**config.mk**
```make
export PLATFORM = ihp-sg13g2
export DESIGN_NAME = program_loader
export DESIGN_NICKNAME = d
export VERILOG_FILES = /design/src/rtl/loader_pkg.sv /design/src/rtl/byte_pair_assembler.sv /design/src/rtl/program_loader.sv
export SDC_FILE = /design/constraint.sdc
export NUM_CORES = 1
export LEC_CHECK = 0
export BUFFER_PORTS_ARGS = -buffer_cell sg13g2_buf_4
export CAP_MARGIN = 15
export CORE_ASPECT_RATIO = 0.5
export CORE_UTILIZATION = 57
export DETAILED_ROUTE_END_ITERATION = 12
export GPL_ROUTABILITY_DRIVEN = 0
export GPL_TIMING_DRIVEN = 0
export PLACE_DENSITY = 0.8
export SLEW_MARGIN = 20
export SYNTH_ARGS = -nofsm -noshare
export SYNTH_HDL_FRONTEND = slang
export SYNTH_SLANG_ARGS = --single-unit
```
**constraint.sdc**
```tcl
create_clock -name clock -period 2.7 [get_ports clock]
set_input_delay 0.54 -clock clock [delete_from_list [all_inputs] [get_ports clock]]
set_output_delay 0.54 -clock clock [all_outputs]
set_load 0.01 [all_outputs]
```
**src/rtl/loader_pkg.sv**
```systemverilog
// Shared types and defaults for the boot-time program loader.
// State encoding plus default base address, stride and size limit.
package loader_pkg;

  typedef enum logic [3:0] {
    IDLE,
    HDR_HI,
    HDR_LO,
    DAT_HI,
    DAT_LO,
    WRITE,
    CHK_HI,
    CHK_LO,
    DONE,
    ERROR
  } state_e;

  localparam logic [15:0] DEF_BASE_ADDR = 16'h0000;
  localparam logic [15:0] DEF_ADDR_STEP = 16'd2;
  localparam logic [15:0] DEF_MAX_WORDS = 16'd1024;

endpackage

```
**src/rtl/byte_pair_assembler.sv**
```systemverilog
// Holds a captured high byte and pairs it with the live low byte.
// Ports: clock, reset (async low), take_hi, byte_in -> word.
module byte_pair_assembler (
  input  logic        clock,
  input  logic        reset,
  input  logic        take_hi,
  input  logic [7:0]  byte_in,
  output logic [15:0] word
);

  logic [7:0] hi_q;

  always_ff @(posedge clock or negedge reset) begin
    if (!reset) begin
      hi_q <= '0;
    end else if (take_hi) begin
      hi_q <= byte_in;
    end
  end

  // Low byte is taken straight from the stream on its consume edge.
  assign word = {hi_q, byte_in};

endmodule

```
**src/rtl/program_loader.sv**
```systemverilog
// Boot loader: byte stream -> 16-bit memory writes, then releases CPU.
// Ports: stream in (valid/ready), bank write port, run/busy/done/error.
import loader_pkg::*;

module program_loader #(
  parameter logic [15:0] BASE_ADDR = DEF_BASE_ADDR,
  parameter logic [15:0] ADDR_STEP = DEF_ADDR_STEP,
  parameter logic [15:0] MAX_WORDS = DEF_MAX_WORDS
) (
  input  logic        clock,
  input  logic        reset,
  input  logic        load_start,
  input  logic [7:0]  in_data,
  input  logic        in_valid,
  output logic        in_ready,
  output logic [15:0] mem_addr,
  output logic [15:0] mem_wdata,
  output logic        mem_write,
  output logic        mem_read,
  output logic        cpu_run,
  output logic        busy,
  output logic        done,
  output logic        error,
  output logic [15:0] words_loaded
);

  state_e      state_q;
  state_e      state_d;
  logic        take;
  logic        take_hi;
  logic        start;
  logic [15:0] word;
  logic [15:0] count_q;
  logic [15:0] sum_q;
  logic [15:0] wl_inc;
  logic [15:0] addr_now;

  byte_pair_assembler u_asm (
    .clock   (clock),
    .reset   (reset),
    .take_hi (take_hi),
    .byte_in (in_data),
    .word    (word)
  );

  assign mem_read = 1'b0;
  assign take     = in_valid && in_ready;
  assign wl_inc   = words_loaded + 16'd1;
  assign addr_now = BASE_ADDR + 16'(words_loaded * ADDR_STEP);

  always_comb begin
    in_ready = 1'b0;
    unique case (state_q)
      HDR_HI, HDR_LO,
      DAT_HI, DAT_LO,
      CHK_HI, CHK_LO: in_ready = 1'b1;
      default:        in_ready = 1'b0;
    endcase
  end

  assign take_hi = take && (state_q inside {HDR_HI, DAT_HI, CHK_HI});

  always_comb begin
    state_d = state_q;
    start   = 1'b0;
    unique case (state_q)
      IDLE, DONE, ERROR: begin
        if (load_start) begin
          state_d = HDR_HI;
          start   = 1'b1;
        end
      end
      HDR_HI: if (take) state_d = HDR_LO;
      HDR_LO: begin
        if (take) begin
          if (word > MAX_WORDS)   state_d = ERROR;
          else if (word == '0)    state_d = CHK_HI;
          else                    state_d = DAT_HI;
        end
      end
      DAT_HI: if (take) state_d = DAT_LO;
      DAT_LO: if (take) state_d = WRITE;
      // WRITE is a fixed single cycle, no byte consumed.
      WRITE: begin
        if (wl_inc == count_q) state_d = CHK_HI;
        else                   state_d = DAT_HI;
      end
      CHK_HI: if (take) state_d = CHK_LO;
      CHK_LO: begin
        if (take) begin
          if (word == sum_q) state_d = DONE;
          else               state_d = ERROR;
        end
      end
      default: state_d = IDLE;
    endcase
  end

  always_ff @(posedge clock or negedge reset) begin
    if (!reset) begin
      state_q      <= IDLE;
      count_q      <= '0;
      sum_q        <= '0;
      words_loaded <= '0;
      mem_addr     <= BASE_ADDR;
      mem_wdata    <= '0;
      mem_write    <= 1'b0;
      busy         <= 1'b0;
      done         <= 1'b0;
      error        <= 1'b0;
      cpu_run      <= 1'b0;
    end else begin
      state_q   <= state_d;
      // Strobe is registered so it lines up with the WRITE cycle.
      mem_write <= (state_d == WRITE);
      busy      <= !(state_d inside {IDLE, DONE, ERROR});
      if (start) begin
        words_loaded <= '0;
        sum_q        <= '0;
        done         <= 1'b0;
        error        <= 1'b0;
        cpu_run      <= 1'b0;
      end
      if (state_q == HDR_LO && take) begin
        count_q <= word;
      end
      if (state_q == DAT_LO && take) begin
        mem_addr  <= addr_now;
        mem_wdata <= word;
      end
      if (state_q == WRITE) begin
        words_loaded <= wl_inc;
        sum_q        <= sum_q + mem_wdata;
      end
      if (state_q == CHK_LO && state_d == DONE) begin
        done    <= 1'b1;
        cpu_run <= 1'b1;
      end
      if (state_d == ERROR && state_q != ERROR) begin
        error <= 1'b1;
      end
    end
  end

endmodule
```
Yosys cells after proc, flatten, opt, wreduce, memory -nomap -nowiden
Cells that the tools add are included.
W data, S select, Z words.
- equality and inequality tests: 15
- $lt $le $gt $ge: 1
- reduce and logical (&&, ||, !) cells: 17
- div/mod/pow operators: 0
- shift-type cells: 0
- bitwise logic cells: 0
- muxes and demuxes: 21
- $add $sub $neg: 2
- $mul: 0
- operators with widths (cell ; number):
    $mux W16 ; 3
    $eq A16 B16 Y1 ; 2
    $mux W4 ; 8
    $pmux W4 S8 ; 1
    $eq A4 B3 Y1 const B ; 5
    $add A16 B1 Y16 const B ; 1
    $add A16 B16 Y16 ; 1
    $eq A4 B4 Y1 const B ; 4
    $gt A16 B11 Y1 const B ; 1
    $logic_not A16 Y1 ; 1
    $eq A4 B2 Y1 const B ; 2
    $logic_not A4 Y1 ; 2
    $mux W1 ; 7
    $logic_and A1 B1 Y1 ; 6
    $mux W3 ; 2
    $reduce_bool A2 Y1 ; 3
    $reduce_bool A3 Y1 ; 2
    $reduce_or A6 Y1 ; 1
    $eq A4 B1 Y1 const B ; 1
    $ne A4 B4 Y1 const B ; 1
    $reduce_or A3 Y1 ; 1
    $logic_not A1 Y1 ; 1
- memories: 0
- register bits: 95
- ROM bits: 0
- bits in latches: 0
- bits in writable memories: 0

Logic depth before layout (Yosys ltp)
Gate-level depths: netlist of the first run.
- word-level depth: 9
- gate-level depth with buffers: 17
- depth with buffers taken out: 12

Modules after synthesis
A second synthesis of the first run with hierarchy kept.
- cell total of the unflattened synthesis: 619
- area, all modules: 10398.1 um^2
- modules (own cells, without submodules) (module ; instances ; cells each ; seq. area each (um^2) ; area an instance (um^2)):
    program_loader ; 1 ; 594 ; 4262.0 ; 9757.6
    byte_pair_assembler ; 1 ; 25 ; 391.9 ; 640.5

Worst setup path after synthesis of the first run
OpenSTA, ideal clock, no wires.
- path type: register to register
- start point: register words_loaded[0]
- end point: register error
- stages on the path, launching flop included: 18
- clock period less this slack: 2.057 ns
- arrival: 1.938 ns
- path buffers: 5
- slack: 0.643 ns
- library setup time: 0.119 ns
- path through: dfrbpq_1 buf_16 and3_1 buf_8 nand4_1 nor2_2 and2_2 buf_8 and3_2 buf_8 nand3_1 buf_4 xor2_1 nand2_1 o21ai_1 a21oi_1 nand2b_2 a21o_1
- cells in the longest elaborated chain, start to end: 7
- ends and longest elaborated chain (item ; RTL line ; RTL):
    start: declaration ; program_loader.sv:24 ; output logic [15:0] words_loaded
    start signal: assignment ; program_loader.sv:132 ; words_loaded <= wl_inc;
    $add A16 B1 Y16 (*) ; program_loader.sv:48 ; assign wl_inc = words_loaded + 16'd1;
    $eq A16 B16 Y1 (*) ; program_loader.sv:85 ; if (wl_inc == count_q) state_d = CHK_HI;
    $mux W3 (*) ; program_loader.sv:85 ;
    $pmux W4 S8 (*) ; program_loader.sv:66 ; unique case (state_q)
    net state_d[0] ; program_loader.sv:28 ; state_e state_d;
    $eq A4 B4 Y1 (*) ; program_loader.sv:139 ; if (state_d == ERROR && state_q != ERROR) begin
    $logic_and A1 B1 Y1 (*) ; program_loader.sv:139 ;
    $mux W1 / $reduce_bool A2 Y1 (equally long branches) ; n/a ;
    end signal: assignment ; program_loader.sv:110 ; error <= 1'b0;
    end signal: assignment ; program_loader.sv:121 ; error <= 1'b0;
    end signal: assignment ; program_loader.sv:140 ; error <= 1'b1;
    end: declaration ; program_loader.sv:23 ; output logic error,
The timed path passes the listed nets; every way through them passes the cells marked *.
A chain may end at the register's enable or synchronous reset.

Worst setup path after layout of the first run
Ends and elaborated chain as after synthesis.

==> results of run 1 <==
## through the flow
step / utilization, % / cell area [µm²]
after floorplan: - / 10100
after global placement: 64.7 / 11000
after detailed placement: 66.3 / 11300
after CTS: 70.7 / 12000
after global routing: 70.8 / 12000
final: 70.8 / 12000
## cells in the mapped netlist, types with 2 or more instances
cell type,number,area share [%]
nand2b_1,7,0.63
mux2_1,50,9.0
nand3_1,21,1.9
buf_2,8,0.72
a21oi_1,34,3.1
nand3b_1,2,0.25
inv_1,20,1.1
nand2b_2,2,0.29
a221oi_1,7,1.0
a21o_1,10,1.3
o21ai_1,80,7.2
nor2b_1,11,0.99
xnor2_1,16,2.3
and4_1,2,0.29
and2_1,16,1.4
and3_1,2,0.25
nor4_1,10,1.1
nand2_1,55,4.0
nor3_1,8,0.72
buf_8,6,1.4
or2_1,6,0.54
nor2_2,2,0.22
nand4_1,11,1.2
nor3_2,2,0.33
buf_1,40,2.9
nor2_1,36,2.6
or3_1,4,0.51
dfrbpq_1,95,46
xor2_1,27,3.9
a22oi_1,7,0.76
## final cells by class
class,count,area (µm²),area share [%]
flip-flops and latches,95,4650,38.7
multi-input cells,434,4710,39.2
inverters,20,109,0.906
tie cells,2,14.5,0.121
repair buffers,103,1210,10.1
clock inverters,1,5.44,0.0453
plain buffers,56,564,4.69
clock buffers,17,749,6.23
## cells by family after synthesis
group	share of synthesized area [%]
AOI/OAI and AO/OA	13.5
xor gates and xnor gates	6.21
buffers and inverters	6.70
DFF	46.3
muxes	9.41
other	0.0722
and+or+nand+nor	17.8
## sequential cells by signal (all words and copies together) (netlist names)
| name | count |
|---|---|
| words_loaded | 16 |
| state_q | 4 |
| u_asm.hi_q | 8 |
| mem_wdata | 16 |
| error | 1 |
| sum_q | 16 |
| count_q | 16 |
| mem_addr | 15 |
| done | 1 |
| busy | 1 |
| mem_write | 1 |
## worst paths after layout
path | start | endpoint | slack [ns]
worst max-delay path | words_loaded[0]$_DFFE_PN0P_ | error$_DFFE_PN0P_ | 0.22
worst max register to register | words_loaded[0]$_DFFE_PN0P_ | error$_DFFE_PN0P_ | 0.22
worst min register to register | mem_addr[1]$_DFFE_PN0P_ | mem_addr[1]$_DFFE_PN0P_ | 0.29
min in group asynchronous | reset | sum_q[15]$_DFFE_PN0P_ | 0.61
max in group asynchronous | reset | count_q[8]$_DFFE_PN0P_ | 1.37
worst min-delay path | mem_addr[1]$_DFFE_PN0P_ | mem_addr[1]$_DFFE_PN0P_ | 0.29
## where the power goes
group	total [mW]	internal (mW)	switching, mW
sequential	2.93	2.62	0.306
combinational	1.99	0.964	1.02
clock	1.31	0.887	0.420
## what timing repair did
item                       CTS  global route
hold buffers                 0             0
hold endpoints to repair     0             0
setup endpoints to repair    0             1
setup buffers                0             1
## metal layers
metal	global-route usage, %	vias up	part of all wire [%]	wire (µm)
Metal1	-	2412	-	-
Metal2	24.3	2153	47	10200
Metal4	0.366	12	4.9	1060
Metal3	17.7	200	47	10200
Metal5	0	-	0.35	76
## critical path, stage by stage, from the launching register on
cell      delay, ns
dfrbpq_1       0.23
buf_16         0.10
buf_1          0.14
and3_1         0.18
buf_8          0.09
nand4_1        0.19
nor2_2         0.10
and2_2         0.13
buf_8          0.08
and3_2         0.15
buf_8          0.08
nand3_1        0.08
buf_4          0.11
xor2_1         0.08
nand2_1        0.06
o21ai_1        0.19
a21oi_1        0.12
nand2b_2       0.14
a21o_1         0.11
==> run metrics, run 1 <==
status finished with violations; failing checks max-fanout violations; max_cap viols 0; CTS Buffer Depth 2; core area 17000 µm²; DRC 0; P_leak 411 nW; initial antenna violation count 0; vias in the first global route 4764; Worst Path Arrival 2.66 ns; final worst slack 0.222 ns; Placed Cells incl. Taps 709; clk sinks 95; layout cell share with drive strength beyond 1 14.7%; Worst Skew 0.00477 ns; Num CTS Buffers 17; TritonCTS clock tree built; Power Dens Cells 518 nW/µm²; Max transition margin 87.9%; Final period util 91.8%; fin nets 741; remaining antenna violation count 0; peak supply drop 4.10 mV; most frequent cells in the layout 95 x dfrbpq_1, 80 x o21ai_1, 79 x buf_1, 65 x buf_4, 55 x nand2_1; Worst-path clk slew 0.03 ns; GRT Overall Usage 10.4%; Setup CP Type reg -> reg; die width 223 µm; post-DP HPWL 17.1 mm; R2R depth 18; crit path capture type register; final slew viol count 0; Cells after Synth 606; first-pass GRT wire length 33.3 mm; Final setup viols 0; slew at the pin closest to its max-slew limit 0.304 ns; critical path required time 2.88 ns; sequential area share after synthesis 46.3%; max-fanout violation count 1; WHS Path Cells 2; dpl ws 0.149 ns; First-pass DRT Iterations 5; # fillers 738; Seq cells post-synth 95; Root Driver buf_8; post-cts resize count 0; Design Power 6.22 mW; Vias/cell 6.56; 1st-iter DRT viols 347; fin crit period 2.48 ns; ys flop type dfrbpq_1; initial core utilization 59.2%; number of placement rows 24; IO Count 67; Final TNS setup 0 ns; tap cells 0; syn avg cell area 16.6 µm²; RSZ-0062 raised after global routing no; area grow syn2layout 19.6%; DR WL/cell 29.5 µm; CP Launch Type register; Syn Std Cell Area 10000 µm²; Hold Slack 0.294 ns; chip height 129 µm; post-synth cell types 39; Total Wirelength 21.5 mm; grt ovf 0; Port Buf Inserts 64; # diodes 0; achievable frequency 404 MHz; Hold Path Class reg -> reg; Worst Path Max Fanout 8; Final Hold Vio Count 0; worst skew pair latency 0.30 ns; most common cell after layout, fill and taps aside dfrbpq_1; Max H-tree Level 4; largest net degree at the start of global routing 17; full die area 28700 µm²; synth warn 1; Vias 4777; non-filler instance count after layout 728
Note: power is estimated with default switching activity, not from simulation.
==> run 2, diff against run 1 <==
- ABC_AREA: unset -> 1
- PLACE_DENSITY: 0.8 -> 0.81
==> run 2 against run 1 <==
  * The run still ends with max-fanout violations unresolved
  * Sequential share of layout area up 3.5 points
  * Combinational power down 38%
  * Highest routed layer unchanged
  * Fmax increased by 5.5%
  * Worst hold slack improved by 0.0029 ns
  * Non-clock buffer count down 40
  * Synthesized cell count up 2.1%
  * Sequential power decreased by 9.2%
  * Core utilization increased by 0.46 points
  * Via count decreased by 8.3%
  * Largest cell class is now flip-flops and latches
  * Cell area is 8.2% lower
  * First-iteration DRC count down 31%
  * Synthesized area decreased by 9.4%
==> run metrics, run 2 <==
status finished with violations; failing checks max-fanout violations; initial antenna violation count 0 (unchanged); Worst-path clk slew 0.03 ns (about the same); slew at the pin closest to its max-slew limit 0.269 ns (-0.0347 ns); fin crit period 2.35 ns (-0.129 ns); GRT Overall Usage 9.82% (-0.60 points); Max H-tree Level 4 (unchanged); Synth top area share 51.1% (+4.8 points); Total Wirelength 19.2 mm (-11%); Syn Std Cell Area 9100 µm² (-9.4%); Final Hold Vio Count 0 (unchanged); # diodes 0 (unchanged); fin nets 748 (+0.94%); number of placement rows 23 (-4.2%); final instance area 11000 µm² (-8.2%); Synth area leaders dfrbpq_1 51%, nand2_1 13%, o21ai_1 9.3%; achievable frequency 426 MHz (+5.5%); R2R depth 17 (-1); Reg2Reg Setup Slack 0.35 ns (+0.13 ns); final slew viol count 0 (unchanged); most frequent cells in the layout 157 x nand2_1, 95 x dfrbpq_1, 93 x o21ai_1, 78 x inv_1, 64 x buf_4; sequential area share after synthesis 51.1% (+4.8 points); Cells after Synth 619 (+2.1%); area grow syn2layout 21.2%; IO Count 67 (unchanged); wire length on Metal2 9.10 mm (-10%); Root Driver buf_8; Synth area leader dfrbpq_1; First-pass DRT Iterations 4 (-1); Worst Path Arrival 2.52 ns (-0.14 ns); reg2reg end busy$_DFF_PN0_; first-pass GRT wire length 29.7 mm (-11%); post-synth cell types 25 (-36%); crit-path cells buf_16 > nand3_1 > nor2_2 > nand4_1 > nand3b_1 > nor2_2 > nand3_1 > nor2_2 > nand3_1 > nand2_2 > xor2_1 > nand2_2 > nor2_2 > nand3_1 > nand3_1 > nor2_1 > nor2_1; post-cts resize count 0 (unchanged); final worst slack 0.351 ns (+0.129 ns); Top cell by count, worst path nand3_1; WHS Endpoint mem_addr[8]$_DFFE_PN0P_; Max transition margin 89.3% (+1.4 points); slowest CP cell nand3b_1; chip height 124 µm (-3.5%); post-DP HPWL 15.3 mm (-10%); TritonCTS clock tree built; hold path start mem_addr[8]$_DFFE_PN0P_; clk sinks 95 (unchanged); 1st-iter DRT viols 240 (-31%); worst skew pair latency 0.30 ns (about the same); max-fanout violation count 1 (unchanged); P_leak 359 nW (-13%); Vias/cell 5.96 (-9.1%); vias in the first global route 4458 (-6.4%); ys flop type dfrbpq_1; largest net degree at the start of global routing 17 (unchanged); DR WL/cell 26.1 µm (-12%); DR WL Metal3 9.35 mm (-8.2%); hold buffers post-CTS 0 (unchanged); Area after DPL 10300 µm² (-8.7%); Metal4 Routed Length 649 µm (-39%); peak supply drop 15.5 mV (+280%); Worst Skew 0.00665 ns (+0.00187 ns); Seq cells post-synth 95 (unchanged); remaining antenna violation count 0 (unchanged); Critical Path Max Stage Delay 0.24 ns (about the same); FF-to-FF Start words_loaded[0]$_DFFE_PN0P_; Setup CP Type reg -> reg; top cells by count, synth 157 x nand2_1, 95 x dfrbpq_1, 93 x o21ai_1, 77 x inv_1, 33 x nor2_1; synth warn 1 (unchanged); Num CTS Buffers 17 (unchanged); most common cell after layout, fill and taps aside nand2_1; dpl ws 0.379 ns (+0.230 ns); Worst Path Max Fanout 7 (-1); core area 15500 µm² (-8.8%); CP Launch Type register; Port Buf Inserts 64 (unchanged); max_cap viols 0 (unchanged); postcts setup bufs 0 (unchanged); DRC 0 (unchanged); RSZ-0062 raised after global routing no; WHS Path Cells 2 (unchanged); syn avg cell area 14.7 µm² (-11%); Hold Path Class reg -> reg; Vias 4382 (-8.3%); Design Power 5.20 mW (-16%); crit path capture type register; grt ovf 0 (unchanged); CTS Buffer Depth 2 (unchanged); most common cell in the synthesized netlist nand2_1; die width 214 µm (-4.1%); Final Util 71.2% (+0.46 points); Final TNS setup 0 ns (unchanged); full die area 26600 µm² (-7.4%); tap cells 0 (unchanged); critical path required time 2.87 ns (about the same); Power Dens Cells 471 nW/µm² (-8.9%); Final period util 87.0% (-4.8 points); Final setup viols 0 (unchanged); initial core utilization 58.8% (-0.38 points); layout cell share with drive strength beyond 1 12.7% (-2.0 points)
## run 2: changes by cell type after synthesis, moves of 13 or more
cell and change:
a21oi_1 -16, and2_1 -13, buf_1 -20, inv_1 +57, mux2_1 -46, nand2_1 +102
o21ai_1 +13
## run 2: metrics by stage
step	cells	hold slack (ns)
floorplan	620	0.268
global placement	684	0.284
detailed placement	717	0.287
CTS	735	0.297
global route	735	0.313
finish	735	0.297
## run 2: report_power, final
group	switching [mW]	internal (mW)
sequential	0.225	2.43
clock	0.419	0.887
combinational	0.709	0.524
total	1.35	3.84
## run 2: critical path: cells and delay by family, from the launching register on
kind	cells	cell delay (ns)
xor gates and xnor gates	1	0.13
and+or+nand+nor	15	1.79
DFF	1	0.22
buffers and inverters	1	0.10
## run 2: logic make-up after synthesis
group | count (synthesis) | synth area share (%)
muxes | 4 | 0.798
xor gates and xnor gates | 34 | 5.42
DFF | 95 | 51.1
buffers and inverters | 99 | 6.96
other | 1 | 0.0798
and+or+nand+nor | 267 | 23.5
AOI/OAI and AO/OA | 119 | 12.1
## run 2: how the worst max path moves through the flow
stage	startpoint	end	slack [ns]	cells after the start
floorplan	words_loaded[0]$_DFFE_PN0P_	busy$_DFF_PN0_	0.64	18
global placement	words_loaded[0]$_DFFE_PN0P_	busy$_DFF_PN0_	0.46	18
detailed placement	words_loaded[0]$_DFFE_PN0P_	busy$_DFF_PN0_	0.38	18
CTS	words_loaded[0]$_DFFE_PN0P_	busy$_DFF_PN0_	0.37	17
global route	words_loaded[0]$_DFFE_PN0P_	busy$_DFF_PN0_	0.12	18
finish	words_loaded[0]$_DFFE_PN0P_	busy$_DFF_PN0_	0.35	17
## run 2: per-layer routing
layer	GRT usage, %	up-vias	share of wire [%]
Metal1	-	2307	-
Metal2	22.2	1984	47
Metal3	17.4	88	49
Metal4	0.0502	3	3.4
Metal5	0	-	0.46
## run 2: final cells by class
cell class | instances | area [µm²]
Fill cell | 711 | 4450
Buffer | 22 | 214
Clock inverter | 1 | 5.44
Tie cell | 2 | 14.5
Clock buffer | 17 | 749
Sequential cell | 95 | 4650
Inverter | 77 | 419
Timing Repair Buffer | 97 | 1170
Multi-Input combinational cell | 424 | 3800
==> run 3, diff against run 2 <==
- CORE_ASPECT_RATIO: 0.5 -> 0.75
==> run 3 against run 2 <==
  * The flow still finishes with violations (max-fanout violations)
  * Critical path depth is the same
  * Routed wire length grew 2.5%
  * Cell area is the same
  * Clock-buffer cell count is the same
  * Highest routed layer unchanged
  * Final cell count is the same
  * Worst setup slack lost 0.11 ns
  * Via count grew 6.9%
  * Flip-flop and latch count is the same
  * Fmax shrank 4.4%
  * Largest power group unchanged
==> run metrics, run 3 (synthesis results as in run 2) <==
R2R depth 17 (unchanged); FF-to-FF Start words_loaded[0]$_DFFE_PN0P_; Vias 4686 (+6.9%); WHS Endpoint mem_addr[12]$_DFFE_PN0P_; DR WL/cell 26.8 µm (+2.5%); full die area 26100 µm² (-1.7%); CTS Buffer Depth 2 (unchanged); max_cap viols 0 (unchanged); Total Wirelength 19.7 mm (+2.5%); Port Buf Inserts 64 (unchanged); RSZ-0062 raised after global routing no; Final Util 71.7% (+0.41 points); Top cell by count, worst path nand3_1; initial antenna violation count 0 (unchanged); Worst Skew 0.00529 ns (-0.00135 ns); Setup CP Type reg -> reg; Final period util 91.0% (+4.0 points); Vias/cell 6.38 (+6.9%); slowest CP cell nand3b_1; final slew viol count 0 (unchanged); DRC 0 (unchanged); P_leak 352 nW (-1.8%); WHS Path Cells 2 (unchanged); most common cell after layout, fill and taps aside nand2_1; CP Launch Type register; # diodes 0 (unchanged); failing checks max-fanout violations; tap cells 0 (unchanged); most frequent cells in the layout 157 x nand2_1, 95 x dfrbpq_1, 93 x o21ai_1, 78 x inv_1, 64 x buf_4; reg2reg end busy$_DFF_PN0_; GRT Overall Usage 10.3% (+0.45 points); Num CTS Buffers 17 (unchanged); peak supply drop 8.50 mV (-45%); Worst Path Max Fanout 7 (unchanged); max-fanout violation count 1 (unchanged); CP startpoint words_loaded[0]$_DFFE_PN0P_; Final TNS setup 0 ns (unchanged); vias in the first global route 4607 (+3.3%); Root Driver buf_8; largest net degree at the start of global routing 17 (unchanged); post-DP HPWL 15.5 mm (+1.4%); hold path start mem_addr[12]$_DFFE_PN0P_; 1st-iter DRT viols 381 (+59%); area grow syn2layout 21.2% (unchanged); critical path required time 2.86 ns (about the same); Hold Slack 0.292 ns (-0.00436 ns); slew at the pin closest to its max-slew limit 0.314 ns (+0.0447 ns); Hold Path Class reg -> reg; Critical Path Max Stage Delay 0.25 ns (about the same); First-pass DRT Iterations 5 (+1); worst skew pair latency 0.30 ns (about the same); crit path capture type register; number of placement rows 28 (+22%); status finished with violations; achievable frequency 407 MHz (-4.4%); postcts setup bufs 0 (unchanged); clk sinks 95 (unchanged); TritonCTS clock tree built; Worst Path Arrival 2.61 ns (+0.09 ns); die width 181 µm (-15%); Reg area 4650 µm² (unchanged); Design Power 5.24 mW (+0.79%); post-cts resize count 0 (unchanged); initial core utilization 59.1% (+0.34 points); Worst-path clk slew 0.03 ns (about the same); first-pass GRT wire length 31.0 mm (+4.3%); Final setup viols 0 (unchanged); area occupied by multi-input gates 3800 µm² (unchanged); # fillers 706 (-0.70%); hold buffers post-CTS 0 (unchanged); Max H-tree Level 4 (unchanged); dpl ws 0.296 ns (-0.0833 ns); layout cell share with drive strength beyond 1 12.7% (unchanged); core area 15400 µm² (-0.57%); IO Count 67 (unchanged); Max transition margin 87.5% (-1.8 points); grt ovf 0 (unchanged); fin nets 748 (unchanged); Final Hold Vio Count 0 (unchanged); final worst slack 0.244 ns (-0.107 ns); remaining antenna violation count 0 (unchanged); chip height 144 µm (+16%); fin crit period 2.46 ns (+0.107 ns); Power Dens Cells 475 nW/µm² (+0.79%); crit-path cells buf_16 > nand3_1 > nor2_2 > nand4_1 > nand3b_1 > nor2_2 > nand3_1 > nor2_2 > nand3_1 > nand2_2 > xor2_1 > nand2_2 > nor2_2 > nand3_1 > nand3_1 > nor2_1 > nor2_1; Reg2Reg Setup Slack 0.24 ns (-0.11 ns)
-- run 3: area by class of cell --
class | count | share of cell area, %
Buffer | 22 | 1.94
Clock buffer | 17 | 6.79
Inverter | 77 | 3.80
Clock inverter | 1 | 0.0494
Sequential cell | 95 | 42.2
Multi-Input combinational cell | 424 | 34.5
Tie cell | 2 | 0.132
Timing Repair Buffer | 97 | 10.6
-- run 3: how the worst max path moves through the flow --
| stage | endpoint | depth (start not counted) |
|---|---|---|
| floorplan | busy$_DFF_PN0_ | 18 |
| global placement | busy$_DFF_PN0_ | 18 |
| detailed placement | busy$_DFF_PN0_ | 18 |
| CTS | busy$_DFF_PN0_ | 18 |
| global route | busy$_DFF_PN0_ | 18 |
| finish | busy$_DFF_PN0_ | 17 |
-- run 3: worst max-delay path: cells and delay by family, from the launching register on --
family	cells	cell delay, ns
xor+xnor	1	0.13
flops	1	0.23
simple gates	15	1.86
buf+inv	1	0.10
-- run 3: metrics by stage --
stage / instances / cell area (µm²)
after floorplan: 620 / 9110
after global placement: 684 / 10000
after detailed placement: 717 / 10300
after CTS: 735 / 11000
after global routing: 735 / 11000
final: 735 / 11000
-- run 3: report_power, final --
group          switching [mW]  internal, mW
clock network           0.418         0.887
logic                   0.745         0.524
registers               0.232          2.43
total                    1.39          3.84
-- run 3: routing by layer --
metal | vias to the layer above | global-route usage (%) | routed length [µm]
Metal4 | 2 | 0.257 | 1090
Metal3 | 224 | 16.0 | 8700
Metal2 | 2154 | 26.1 | 9870
Metal5 | - | 0 | 5
Metal1 | 2306 | - | -
